### config.mk
export PLATFORM = asap7
export DESIGN_NAME = alien_formation_mover
export DESIGN_NICKNAME = d
export VERILOG_FILES = /design/src/rtl/alien_formation_mover.sv
export SDC_FILE = /design/constraint.sdc
export NUM_CORES = 1
export LEC_CHECK = 0
export ABC_CLOCK_PERIOD_IN_PS = 760
export BUFFER_PORTS_ARGS = -buffer_cell BUFx3_ASAP7_75t_R
export CORE_MARGIN = 0.5
export CORE_UTILIZATION = 65
export CORNER = BC
export DETAILED_ROUTE_END_ITERATION = 10
export PLACE_DENSITY = 0.87
export SLEW_MARGIN = 40
export SYNTH_ARGS = -nofsm -noshare
export SYNTH_HDL_FRONTEND = slang
export SYNTH_SLANG_ARGS = --single-unit
### constraint.sdc
# times in ps, capacitances in fF
create_clock -name clk -period 760 [get_ports clk]
set_input_delay 0 -clock clk [delete_from_list [all_inputs] [get_ports clk]]
set_output_delay 0 -clock clk [all_outputs]
set_load 2 [all_outputs]
### src/rtl/alien_formation_mover.sv
// Motion controller for one alien formation. It sweeps x between X_MIN and X_MAX, drops y at each edge and stops at Y_LIMIT.
// Optional feature macro: ALIEN_SPEEDUP_EN (each completed drop shortens the step period, floored at MIN_FRAMES).
module alien_formation_mover #(
    parameter int unsigned X_W        = 8,
    parameter int unsigned Y_W        = 7,
    parameter int unsigned X_MIN      = 50,
    parameter int unsigned X_MAX      = 58,
    parameter int unsigned Y_START    = 15,
    parameter int unsigned Y_LIMIT    = 111,
    parameter int unsigned STEP       = 1,
    parameter int unsigned DROP       = 4,
    parameter int unsigned TICK_DIV   = 833334,
    parameter int unsigned FRAMES     = 15,
    parameter int unsigned MIN_FRAMES = 2
) (
    input  logic           clk,
    input  logic           resetn,
    input  logic           go,
    input  logic           halt,
    output logic [X_W-1:0] x,
    output logic [Y_W-1:0] y,
    output logic           dir,
    output logic           busy,
    output logic           step,
    output logic           done
);

    localparam int unsigned TW   = $clog2(TICK_DIV + 1);
    localparam int unsigned FMAX = (FRAMES > MIN_FRAMES) ? FRAMES : MIN_FRAMES;
    localparam int unsigned FW   = $clog2(FMAX + 1);

    if (X_MAX <= X_MIN)   begin : g_bad_x     $error("X_MAX must exceed X_MIN");   end
    if (Y_LIMIT <= Y_START) begin : g_bad_y   $error("Y_LIMIT must exceed Y_START"); end
    if (STEP < 1)         begin : g_bad_step  $error("STEP must be at least 1");   end
    if (DROP < 1)         begin : g_bad_drop  $error("DROP must be at least 1");   end
    if (TICK_DIV < 1)     begin : g_bad_tick  $error("TICK_DIV must be at least 1"); end
    if (FRAMES < 1)       begin : g_bad_frm   $error("FRAMES must be at least 1"); end

    typedef enum logic [2:0] {
        S_IDLE   = 3'd0,
        S_RIGHT  = 3'd1,
        S_DROP_L = 3'd2,
        S_LEFT   = 3'd3,
        S_DROP_R = 3'd4,
        S_DONE   = 3'd5
    } state_t;

    state_t          state_q, state_d;
    logic [X_W-1:0]  x_q, x_d;
    logic [Y_W-1:0]  y_q, y_d;
    logic            dir_q, dir_d, busy_q, busy_d, step_q, step_d, done_q, done_d;
    logic [TW-1:0]   tick_q, tick_d;
    logic [FW-1:0]   frame_q, frame_d, fps_q, fps_d;

    logic            run_s, tick_wrap_s, frame_wrap_s, strobe_s, x_can_dec_s, y_end_s;
    logic [X_W:0]    x_inc_s;
    logic [Y_W:0]    y_inc_s;

    // Next-state logic: prescaler, sweep/drop sequencing and registered output values
    always_comb begin
        state_d = state_q;
        x_d     = x_q;
        y_d     = y_q;
        dir_d   = dir_q;
        tick_d  = tick_q;
        frame_d = frame_q;
        fps_d   = fps_q;
        step_d  = 1'b0;
        done_d  = 1'b0;

        run_s        = ((state_q == S_RIGHT) || (state_q == S_LEFT)) && !halt;
        tick_wrap_s  = (tick_q >= TW'(TICK_DIV - 1));
        frame_wrap_s = (frame_q >= (fps_q - FW'(1)));
        strobe_s     = run_s && tick_wrap_s && frame_wrap_s;
        x_inc_s      = {1'b0, x_q} + (X_W+1)'(STEP);
        x_can_dec_s  = ({1'b0, x_q} >= (X_W+1)'(X_MIN + STEP));
        y_inc_s      = {1'b0, y_q} + (Y_W+1)'(DROP);
        y_end_s      = (y_inc_s >= (Y_W+1)'(Y_LIMIT));

        // Both counters wrap together on the strobe, so a drop always starts a fresh step period
        if (run_s) begin
            if (tick_wrap_s) begin
                tick_d = {TW{1'b0}};
                if (frame_wrap_s) begin
                    frame_d = {FW{1'b0}};
                end else begin
                    frame_d = frame_q + FW'(1);
                end
            end else begin
                tick_d = tick_q + TW'(1);
            end
        end else begin
            tick_d = tick_q;
        end

        case (state_q)
            S_IDLE: begin
                if (go) begin
                    state_d = S_RIGHT;
                    x_d     = X_W'(X_MIN);
                    y_d     = Y_W'(Y_START);
                    dir_d   = 1'b1;
                    tick_d  = {TW{1'b0}};
                    frame_d = {FW{1'b0}};
                    fps_d   = FW'(FRAMES);
                end else begin
                    state_d = S_IDLE;
                end
            end
            S_RIGHT: begin
                if (strobe_s) begin
                    step_d = 1'b1;
                    if (x_inc_s <= (X_W+1)'(X_MAX)) begin
                        x_d = x_inc_s[X_W-1:0];
                    end else begin
                        x_d     = X_W'(X_MAX);
                        state_d = S_DROP_L;
                    end
                end else begin
                    state_d = S_RIGHT;
                end
            end
            S_LEFT: begin
                if (strobe_s) begin
                    step_d = 1'b1;
                    if (x_can_dec_s) begin
                        x_d = x_q - X_W'(STEP);
                    end else begin
                        x_d     = X_W'(X_MIN);
                        state_d = S_DROP_R;
                    end
                end else begin
                    state_d = S_LEFT;
                end
            end
            S_DROP_L, S_DROP_R: begin
                if (!halt) begin
`ifdef ALIEN_SPEEDUP_EN
                    if (fps_q > FW'(MIN_FRAMES)) begin
                        fps_d = fps_q - FW'(1);
                    end else begin
                        fps_d = fps_q;
                    end
`else
                    fps_d = fps_q;
`endif
                    if (y_end_s) begin
                        y_d     = Y_W'(Y_LIMIT);
                        state_d = S_DONE;
                        done_d  = 1'b1;
                    end else begin
                        y_d     = y_inc_s[Y_W-1:0];
                        state_d = (state_q == S_DROP_L) ? S_LEFT : S_RIGHT;
                        dir_d   = (state_q == S_DROP_R);
                    end
                end else begin
                    state_d = state_q;
                end
            end
            S_DONE: begin
                state_d = S_IDLE;
            end
            default: begin
                state_d = S_IDLE;
            end
        endcase

        busy_d = (state_d == S_RIGHT) || (state_d == S_DROP_L) ||
                 (state_d == S_LEFT)  || (state_d == S_DROP_R);
    end

    // State, position and output registers
    always_ff @(posedge clk or negedge resetn) begin
        if (!resetn) begin
            state_q <= S_IDLE;
            x_q     <= X_W'(X_MIN);
            y_q     <= Y_W'(Y_START);
            dir_q   <= 1'b1;
            busy_q  <= 1'b0;
            step_q  <= 1'b0;
            done_q  <= 1'b0;
            tick_q  <= {TW{1'b0}};
            frame_q <= {FW{1'b0}};
            fps_q   <= FW'(FRAMES);
        end else begin
            state_q <= state_d;
            x_q     <= x_d;
            y_q     <= y_d;
            dir_q   <= dir_d;
            busy_q  <= busy_d;
            step_q  <= step_d;
            done_q  <= done_d;
            tick_q  <= tick_d;
            frame_q <= frame_d;
            fps_q   <= fps_d;
        end
    end

    assign x    = x_q;
    assign y    = y_q;
    assign dir  = dir_q;
    assign busy = busy_q;
    assign step = step_q;
    assign done = done_q;

endmodule

==> results.txt, run 1 <==
----------------------------------------------------
[Drt]
  Initial DRC count ... 84
  Number of nets with antenna violations after detailed routing ... 0
  Wire per inst ... 1.62 µm
  Number of vias in the routed layout ... 2,871
  Detailed Routing Iterations Pass 1 ... 4
  Total wire length after detailed routing ... 657 µm
  Via density ... 7.07
  DRC violation count after routing ... 0

[Floorplanning]
  Boundary Pins ... 23
  Area inside the core boundary ... 58.4 µm²
  Initial core utilization ... 67.6%
  Total die area ... 77.3 µm²
  Standard-cell rows ... 28
  Die outline width ... 8.79 µm
  DIE HEIGHT ... 8.79 µm

[Layout]
  Sequential cell area in the final layout ... 17.1 µm²
  Count of filler cells inserted in the layout ... 294
  Antenna diode count ... 0
  NumNets Final ... 353
  Multi-input combinational cell area ... 19.9 µm²
  Syn-to-layout area delta ... 14.8%
  Ratio of cells with drive above 1 in the final layout ... 28.0%

[Synth]
  Post-synthesis async set-or-reset flop share ... 100%
  Yosys warning total ... 1
  Most frequent cell after synthesis ... DFFASRHQNx1
  Top area cells in the synthesized netlist ... DFFASRHQNx1 (43%), AND3x1 (5.8%), OR3x1 (4.4%), XOR2x2 (4.1%), AND2x2 (4.0%)
  Share of the synthesized area in the top cell type ... 43.2%
  Count of state elements after synthesis ... 45
  Number of instances in the synthesized netlist ... 282
  Mean post-synth cell area ... 0.140 µm²
  Netlist area before placement ... 39.5 µm²
  Distinct cells, synth ... 35
  Leading area contributor after synthesis ... DFFASRHQNx1
  Share of synthesized area occupied by flip-flops and latches ... 43.2%
  Dominant register cell in the synthesized netlist ... DFFASRHQNx1
  Commonest cells in the netlist ... DFFASRHQNx1 (45), INVx1 (32), AND3x1 (26)

[CTS]
  Clock Path Buffers ... 2
  TritonCTS clock tree ... built
  Number of clock buffers inserted by TritonCTS ... 5
  Source-to-sink clock delay at the later pin of the worst-skew pair ... 41 ps
  Library cell used as clock root buffer ... BUFx2
  Gates resized, CTS repair ... 0
  Clock transition time at the flip-flop clock pins of the worst setup and hold paths ... 32 ps
  Total clock sinks ... 45
  H-tree depth ... 2

[Worst setup path]
  Sequence of cells on the critical path ... OR3x1 > OR5x1 > OR5x1 > OR5x1 > XOR2x2 > AND2x2
  Setup crit start kind ... flip-flop
  Critical-path top delay cell ... DFFASRHQNx1
  Required @ worst endpoint ... 791 ps
  Worst Path Max Fanout ... 9
  Number of cells on the worst reg-to-reg path ... 6
  Capturing point of the worst reg2reg path ... tick_q[18]
  Crit end category ... flip-flop
  Largest stage delay on the critical path ... 57 ps
  Critical Path Stages ... 6
  Most common cell on crit path ... OR5x1
  Category of the critical setup timing path ... reg2reg
  R2R Path Start ... tick_q[0]
  Reg-to-reg setup timing slack ... 480 ps
  Count of buffer and inverter cells on the critical path ... 0
  Delay-heaviest family, CP ... simple AND/OR/NAND/NOR gates
  Worst EP arrival ... 311 ps

[STA]
  Pins Over Slew Limit ... 0
  Relative max-transition margin ... 48.7%
  Unrepaired setup endpoints after global routing ... no
  Crit path time final ... 280 ps
  Fin crit share ... 36.8%
  Final worst setup slack ... 480 ps
  Post-Route Setup TNS ... 0 ps
  Setup Skew ... 3.99 ps
  Transition time at the pin with the least slew margin ... 164 ps
  Timing-limited maximum frequency ... 3570 MHz
  Final setup viols ... 0
  Final Hold Violating Endpoints ... 0

[Pwr]
  Leakage power ... 26.1 nW
  Power density cells ... 4240 nW/µm²
  Worst VDD drop ... 1220 µV

[Place]
  Buffers added on ports ... 22
  Post-detailed-placement half-perimeter wirelength ... 461 µm
  Post-Place Setup Slack ... 485 ps
  GPL Wtd Cong ... 0.546

[GRT]
  Overall routing resource usage ... 11.1%
  M3 usage ... 21.5%
  M2 Track Usage GR ... 27.6%
  GRT overflow ... 0
  Largest net degree at the start of global routing ... 46
  Number of global-route vias before repair ... 2,512
  Wire length of the first global-routing pass ... 1100 µm
  Most heavily used metal layer in global routing ... M2
  M4 routing resource usage after global routing ... 2.53%

[Flow run]
  Max-cap violations ... 0

[Run status]
  Run status ... complete, no violations

[Worst hold path]
  Hold Path Class ... in2async

----------------------------------------------------
[final cells by class]
class                      count  area share (%)
inverter                      33            3.25
sequential                    45            37.6
multi-input combinational    191            44.0
tap                           56            3.60
timing repair buffer          28            5.21
tie                           45            4.34
clock inverter                 1           0.225
clock buffer                   7            1.71
[worst min-delay path, delay by kind of cell]
kind / cells / cell delay (ps)
buf+inv: 3 / 76
[through the flow]
step	std cells	hold slack (ps)	area, µm²	power (mW)	utilization (%)
global placement	392	19.2	44.0	0.137	75.4
floorplan	326	-25.8	41.4	0.132	-
CTS	406	5.98	45.3	0.192	77.6
finish	406	1.19	45.3	0.192	77.6
detailed placement	392	19.0	44.0	0.138	75.4
global route	406	6.37	45.3	0.197	77.6
[placed cells by master (no fill, tap or decap), types with 2 or more instances in the layout]
master	synthesis	layout
AOI21x1	3	3
OR2x4	5	5
AND4x1	5	5
OA21x2	4	4
NOR2x1	6	6
OR2x2	9	9
TIEHIx1	1	45
AND3x1	26	26
OA211x2	8	8
OR5x1	4	4
XOR2x2	10	10
AO32x1	6	6
DFFASRHQNx1	45	45
BUFx2	11	11
OAI21x1	12	12
AOI22x1	3	3
OR3x1	20	20
OR3x4	2	2
NAND2x1	16	16
BUFx3	0	22
OR4x1	6	6
AND2x2	18	18
AO221x1	4	4
AO21x1	15	15
INVx1	32	32
[flip-flops by register name, indices dropped and copies added (netlist names)]
name     flops
state_q      3
frame_q      4
done         1
tick_q      20
step         1
busy         1
dir          1
y            6
x            8
[power by group]
| part | switching [mW] | total [mW] | internal (mW) | leakage, nW |
|---|---|---|---|---|
| Sequential | 0.0144 | 0.0924 | 0.0780 | 5.05 |
| Combinational | 0.0185 | 0.0443 | 0.0258 | 20.4 |
| Clock | 0.0305 | 0.0555 | 0.0251 | 0.680 |
| Total | 0.0634 | 0.192 | 0.129 | 26.1 |
[cell families (layout without fill, tap and decap cells)]
kind of cell,Yosys count,in the layout,synth area share (%)
AND/OR/NAND/NOR,119,119,27.9
AO/OA/AOI/OAI,62,62,18.5
flip-flops,45,45,43.2
buffers and inverters,45,69,6.13
XOR/XNOR,10,10,4.06
other,1,45,0.111
[how the worst max path moves through the flow]
stage                     startpoint    endpoint
after floorplan            tick_q[0]  tick_q[18]
after global placement     tick_q[0]  tick_q[18]
after detailed placement   tick_q[0]  tick_q[18]
after CTS                  tick_q[0]  tick_q[18]
after global routing       tick_q[0]  tick_q[18]
final                      tick_q[0]  tick_q[18]
[per-layer routing]
layer  share of wire (%)  vias up  wire [µm]
M7                     0        -          0
M6                     0        0          0
M5                   1.8        0         12
M4                    12       18         76
M3                    51      216        334
M2                    35     1562        233
M1                     -     1075          -
[repair_timing]
item,CTS,global route
setup buffers,0,0
hold endpoints to repair,52,0
hold buffers,6,0
(Power assumes the default switching activity.)
==> run 2, diff against run 1 <==
--- a/config.mk
+++ b/config.mk
@@ -5,13 +5,13 @@
 export SDC_FILE = /design/constraint.sdc
 export NUM_CORES = 1
 export LEC_CHECK = 0
-export ABC_CLOCK_PERIOD_IN_PS = 760
+export ABC_CLOCK_PERIOD_IN_PS = 230
 export BUFFER_PORTS_ARGS = -buffer_cell BUFx3_ASAP7_75t_R
 export CORE_MARGIN = 0.5
-export CORE_UTILIZATION = 65
+export CORE_UTILIZATION = 54
 export CORNER = BC
 export DETAILED_ROUTE_END_ITERATION = 10
-export PLACE_DENSITY = 0.87
+export PLACE_DENSITY = 0.77
 export SLEW_MARGIN = 40
 export SYNTH_ARGS = -nofsm -noshare
 export SYNTH_HDL_FRONTEND = slang
==> constraint.sdc (replaced) <==
# times in ps, capacitances in fF
create_clock -name clk -period 230 [get_ports clk]
set_input_delay 0 -clock clk [delete_from_list [all_inputs] [get_ports clk]]
set_output_delay 0 -clock clk [all_outputs]
set_load 2 [all_outputs]
==> results.txt, run 2 (same netlist as run 1, synthesis figures left out) <==
----------------------------------------------------
[Worst setup path]
  Worst Path Max Fanout ... 5
  Crit end category ... flip-flop
  R2R Path Start ... tick_q[2]
  Worst EP arrival ... 264 ps
  Reg-to-reg setup timing slack ... -5 ps
  Required @ worst endpoint ... 259 ps
  Number of cells on the worst reg-to-reg path ... 6
  Capturing point of the worst reg2reg path ... tick_q[16]
  Setup crit start kind ... flip-flop
  Category of the critical setup timing path ... reg2reg

[Run status]
  Failing checks ... setup timing
  Run status ... complete, but fails checks

[STA]
  Fin crit share ... 102%
  Final worst setup slack ... -5.17 ps
  Timing-limited maximum frequency ... 4250 MHz
  Relative max-transition margin ... 53.0%
  Crit path time final ... 235 ps
  Unrepaired setup endpoints after global routing ... yes
  Setup Skew ... 4.72 ps
  Post-Route Setup TNS ... -12.3 ps
  Final Hold Violating Endpoints ... 0
  Transition time at the pin with the least slew margin ... 150 ps
  Worst hold slack after final layout ... 1.91 ps
  Pins Over Slew Limit ... 0
  Final setup viols ... 3

[Floorplanning]
  Initial core utilization ... 55.6%
  Boundary Pins ... 23
  Area inside the core boundary ... 71.0 µm²
  Total die area ... 91.2 µm²
  Die outline width ... 9.55 µm
  DIE HEIGHT ... 9.55 µm
  Standard-cell rows ... 31

[Worst hold path]
  Worst min-delay path startpoint ... halt
  Number of instances on the worst hold path ... 5
  Worst Hold End ... done
  Hold Path Class ... in2reg

[Layout]
  Post-layout utilization of the core ... 69.4%
  Antenna diode count ... 0
  Top library cells by usage in the layout, fill and taps aside ... BUFx3 (61), DFFASRHQNx1 (45), TIEHIx1 (45)
  Largest Register ... tick_q
  Count of filler cells inserted in the layout ... 395
  NumNets Final ... 397
  Ratio of cells with drive above 1 in the final layout ... 36.3%
  Multi-input combinational cell area ... 20.0 µm²
  Max FFs per register ... 20
  Leading cell type in the layout, fill and taps excluded ... BUFx3
  Syn-to-layout area delta ... 24.8%
  Sequential cell area in the final layout ... 17.1 µm²

[Pwr]
  Power density cells ... 13,700 nW/µm²
  Leakage power ... 31.1 nW
  Worst VDD drop ... 3380 µV

[Drt]
  Number of vias in the routed layout ... 2,948
  Wire per inst ... 1.52 µm
  Via density ... 6.46
  Number of nets with antenna violations after detailed routing ... 0
  Initial DRC count ... 76
  DRC violation count after routing ... 0
  Detailed Routing Iterations Pass 1 ... 3
  Total wire length after detailed routing ... 694 µm

[CTS]
  Total clock sinks ... 45
  Clock Path Buffers ... 2
  Library cell used as clock root buffer ... BUFx2
  TritonCTS clock tree ... built
  Number of clock buffers inserted by TritonCTS ... 5
  H-tree depth ... 2
  Clock transition time at the flip-flop clock pins of the worst setup and hold paths ... 34 ps
  Source-to-sink clock delay at the later pin of the worst-skew pair ... 42 ps

[GRT]
  GRT overflow ... 0
  Wire length of the first global-routing pass ... 1180 µm
  Overall routing resource usage ... 10.1%
  Number of global-route vias before repair ... 2,766
  Largest net degree at the start of global routing ... 44

[Flow run]
  Max-cap violations ... 0

[Place]
  Post-detailed-placement half-perimeter wirelength ... 513 µm
  Buffers added on ports ... 22
  GPL Wtd Cong ... 0.575

----------------------------------------------------
[run 2: cell type report]
class                   instances  area share, %
clock buffers                   6           1.21
clock inverters                 2          0.385
inverters                      33           2.99
multi-input cells             191           40.5
flip-flops and latches         45           34.6
well taps                      62           3.67
tie cells                      45           4.00
repair buffers                 72           12.6
[run 2: routing by layer]
layer / wire length [µm] / GRT usage (%) / vias up
M7: 0 / 0 / -
M6: 0 / 0 / 0
M5: 14 / 2.06 / 0
M4: 57 / 2.21 / 19
M3: 375 / 22.1 / 136
M2: 247 / 22.8 / 1630
M1: - / - / 1163
[run 2: power breakdown]
part           total [mW]  switching, mW  internal, mW
clock network       0.170          0.104        0.0664
registers           0.283         0.0251         0.258
logic               0.220         0.0943         0.126
total               0.673          0.223         0.450
[run 2: repair_timing]
item,in CTS,in global routing
hold buffers,10,0
setup buffers,2,4
setup endpoints to repair,4,8
resized for setup,0,1
hold endpoints to repair,51,0
pin swaps,2,8
[run 2: worst max-delay path by stage]
stage                     cells after the start  slack, ps      start         end
final                                         6         -5  tick_q[2]  tick_q[16]
after detailed placement                      6          2  tick_q[2]  tick_q[18]
after global routing                          6         -9  tick_q[2]  tick_q[18]
after CTS                                     6         -4  tick_q[1]  tick_q[18]
after floorplan                               7        -16  tick_q[0]  tick_q[16]
after global placement                        6          6  tick_q[2]  tick_q[18]
[run 2: metrics by stage]
step / power (mW) / instance area, µm² / worst slack [ps] / instances
6_report: 0.673 / 49.3 / -5.17 / 456
5_1_grt: 0.693 / 49.3 / -8.88 / 456
4_1_cts: 0.671 / 48.9 / -3.51 / 452
3_5_place_dp: 0.495 / 47.2 / 2.21 / 432
3_3_place_gp: 0.493 / 47.2 / 5.74 / 432
2_1_floorplan: 0.435 / 41.4 / -15.7 / 326
[run 2: critical path, cell delays in order (launching register included)]
cell	delay, ps
DFFASRHQNx1	48
OR3x1	25
OR5x1	31
OR5x1	43
OR3x4	37
XOR2x2	24
AND2x2	14
==> run 3, diff against run 2 <==
--- a/config.mk
+++ b/config.mk
@@ -8,10 +8,10 @@
 export ABC_CLOCK_PERIOD_IN_PS = 230
 export BUFFER_PORTS_ARGS = -buffer_cell BUFx3_ASAP7_75t_R
 export CORE_MARGIN = 0.5
-export CORE_UTILIZATION = 54
+export CORE_UTILIZATION = 50
 export CORNER = BC
 export DETAILED_ROUTE_END_ITERATION = 10
-export PLACE_DENSITY = 0.77
+export PLACE_DENSITY = 0.73
 export SLEW_MARGIN = 40
 export SYNTH_ARGS = -nofsm -noshare
 export SYNTH_HDL_FRONTEND = slang
==> results.txt, run 3 (same netlist as run 1, synthesis figures left out) <==
----------------------------------------------------
[Run status]
  Run status ... complete, but fails checks
  Failing checks ... setup timing

[GRT]
  Overall routing resource usage ... 9.08%
  Largest net degree at the start of global routing ... 46
  GRT overflow ... 0
  Wire length of the first global-routing pass ... 1170 µm
  Number of global-route vias before repair ... 2,726

[STA]
  Timing-limited maximum frequency ... 4260 MHz
  Final setup viols ... 3
  Setup Skew ... 6.00 ps
  Unrepaired setup endpoints after global routing ... yes
  Final Hold Violating Endpoints ... 0
  Crit path time final ... 235 ps
  Relative max-transition margin ... 50.3%
  Fin crit share ... 102%
  Final worst setup slack ... -4.84 ps
  Pins Over Slew Limit ... 0
  Transition time at the pin with the least slew margin ... 159 ps

[Floorplanning]
  Area inside the core boundary ... 76.0 µm²
  Total die area ... 97.7 µm²
  Standard-cell rows ... 32
  Initial core utilization ... 51.9%
  Die outline width ... 9.88 µm
  Boundary Pins ... 23
  DIE HEIGHT ... 9.88 µm

[Pwr]
  Fraction of power spent switching nets ... 34.9%
  Leakage power ... 30.5 nW
  Clock group share of total power ... 22.5%
  Comb power frac ... 33.0%
  Worst VDD drop ... 4110 µV
  Overall power consumption ... 636 µW
  Power density cells ... 13,100 nW/µm²
  Design internal power ... 414 µW
  Net Switching ... 222 µW
  Power share of the sequential group ... 44.6%

[Worst setup path]
  Worst Path Max Fanout ... 5
  Reg-to-reg setup timing slack ... -5 ps
  Number of cells on the worst reg-to-reg path ... 6
  R2R Path Start ... tick_q[2]
  Category of the critical setup timing path ... reg2reg
  Setup crit start kind ... flip-flop
  Worst EP arrival ... 264 ps
  Crit end category ... flip-flop
  Capturing point of the worst reg2reg path ... tick_q[18]
  Required @ worst endpoint ... 259 ps

[Layout]
  Count of non-filler cells in the finished layout ... 450
  Leading cell type in the layout, fill and taps excluded ... BUFx3
  Largest Register ... tick_q
  Antenna diode count ... 0
  NumNets Final ... 389
  Syn-to-layout area delta ... 23.1%
  Ratio of cells with drive above 1 in the final layout ... 35.0%
  Top library cells by usage in the layout, fill and taps aside ... BUFx3 (56), DFFASRHQNx1 (45), TIEHIx1 (45)
  Post-layout utilization of the core ... 63.9%
  Count of filler cells inserted in the layout ... 408
  Max FFs per register ... 20

[Place]
  GPL Wtd Cong ... 0.550
  Buffers added on ports ... 22
  Post-detailed-placement half-perimeter wirelength ... 525 µm
  Placed instance count ... 432

[Worst hold path]
  Hold Path Class ... in2async

[Drt]
  Number of vias in the routed layout ... 2,950
  Via density ... 6.56
  Total wire length after detailed routing ... 698 µm
  Number of nets with antenna violations after detailed routing ... 0
  Initial DRC count ... 61
  DRC violation count after routing ... 0
  Detailed Routing Iterations Pass 1 ... 4
  Wire per inst ... 1.55 µm

[CTS]
  Number of clock buffers inserted by TritonCTS ... 5
  Source-to-sink clock delay at the later pin of the worst-skew pair ... 44 ps
  Total clock sinks ... 45
  Library cell used as clock root buffer ... BUFx2
  H-tree depth ... 2
  Clock Path Buffers ... 2
  Clock transition time at the flip-flop clock pins of the worst setup and hold paths ... 35 ps
  TritonCTS clock tree ... built

[Flow run]
  Max-cap violations ... 0

----------------------------------------------------
==> run 3: how the worst max path moves through the flow <==
stage | start | endpoint | slack, ps | cells past startpoint
finish | tick_q[2] | tick_q[18] | -5 | 6
global route | tick_q[2] | tick_q[16] | -10 | 6
CTS | tick_q[2] | tick_q[18] | -4 | 6
detailed placement | tick_q[2] | tick_q[18] | 2 | 6
global placement | tick_q[1] | tick_q[16] | 5 | 6
floorplan | tick_q[0] | tick_q[16] | -16 | 7
==> run 3: layer usage <==
| layer | part of all wire, % | wire length [µm] | track usage [%] | vias up |
|---|---|---|---|---|
| M1 | - | - | - | 1147 |
| M2 | 36 | 251 | 20.4 | 1600 |
| M3 | 53 | 368 | 19.3 | 179 |
| M4 | 8.7 | 61 | 2.03 | 24 |
| M5 | 2.3 | 16 | 2.32 | 0 |
| M6 | 0 | 0 | 0 | 0 |
| M7 | 0 | 0 | 0 | - |
==> run 3: cell type report <==
type                    instances  area, µm²  area share (%)
clock buffers                   5      0.365           0.751
clock inverters                 3      0.248           0.510
inverters                      33       1.47            3.03
multi-input cells             191       20.0            41.1
flip-flops and latches         45       17.1            35.1
well taps                      64       1.87            3.84
tie cells                      45       1.97            4.05
repair buffers                 64       5.63            11.6
==> run 3: critical path: stages (launching register included) <==
cell and delay [ps]:
DFFASRHQNx1 48, OR3x1 24, OR5x1 31, OR5x1 43
OR5x1 35, XOR2x2 26, AND2x2 14
==> run 3: timing repair <==
action / in CTS / in global routing
resized for setup: 0 / 1
pin swaps: 0 / 9
endpoints found under the setup margin: 4 / 9
hold endpoints to repair: 52 / 0
setup buffers: 2 / 3
hold buffers: 6 / 0
cloned: 0 / 0
==> run 3: power groups by stage <==
stage               Combinational (mW)  Clock (mW)  Sequential, mW
floorplan                        0.134           0           0.301
global placement                 0.203           0           0.289
detailed placement               0.204           0           0.290
CTS                              0.214       0.146           0.283
global route                     0.219       0.153           0.285
finish                           0.210       0.143           0.284
==> run 3: metrics by stage <==
step	cell area (µm²)	setup WS [ps]	hold WS, ps	TNS, ps
3_5_place_dp	47.2	1.69	19.8	0
3_3_place_gp	47.2	5.16	20.8	0
6_report	48.6	-4.84	4.55	-12.3
2_1_floorplan	41.4	-15.7	-25.8	-57.2
4_1_cts	48.4	-4.25	5.32	-10.8
5_1_grt	48.6	-9.90	6.12	-30.6
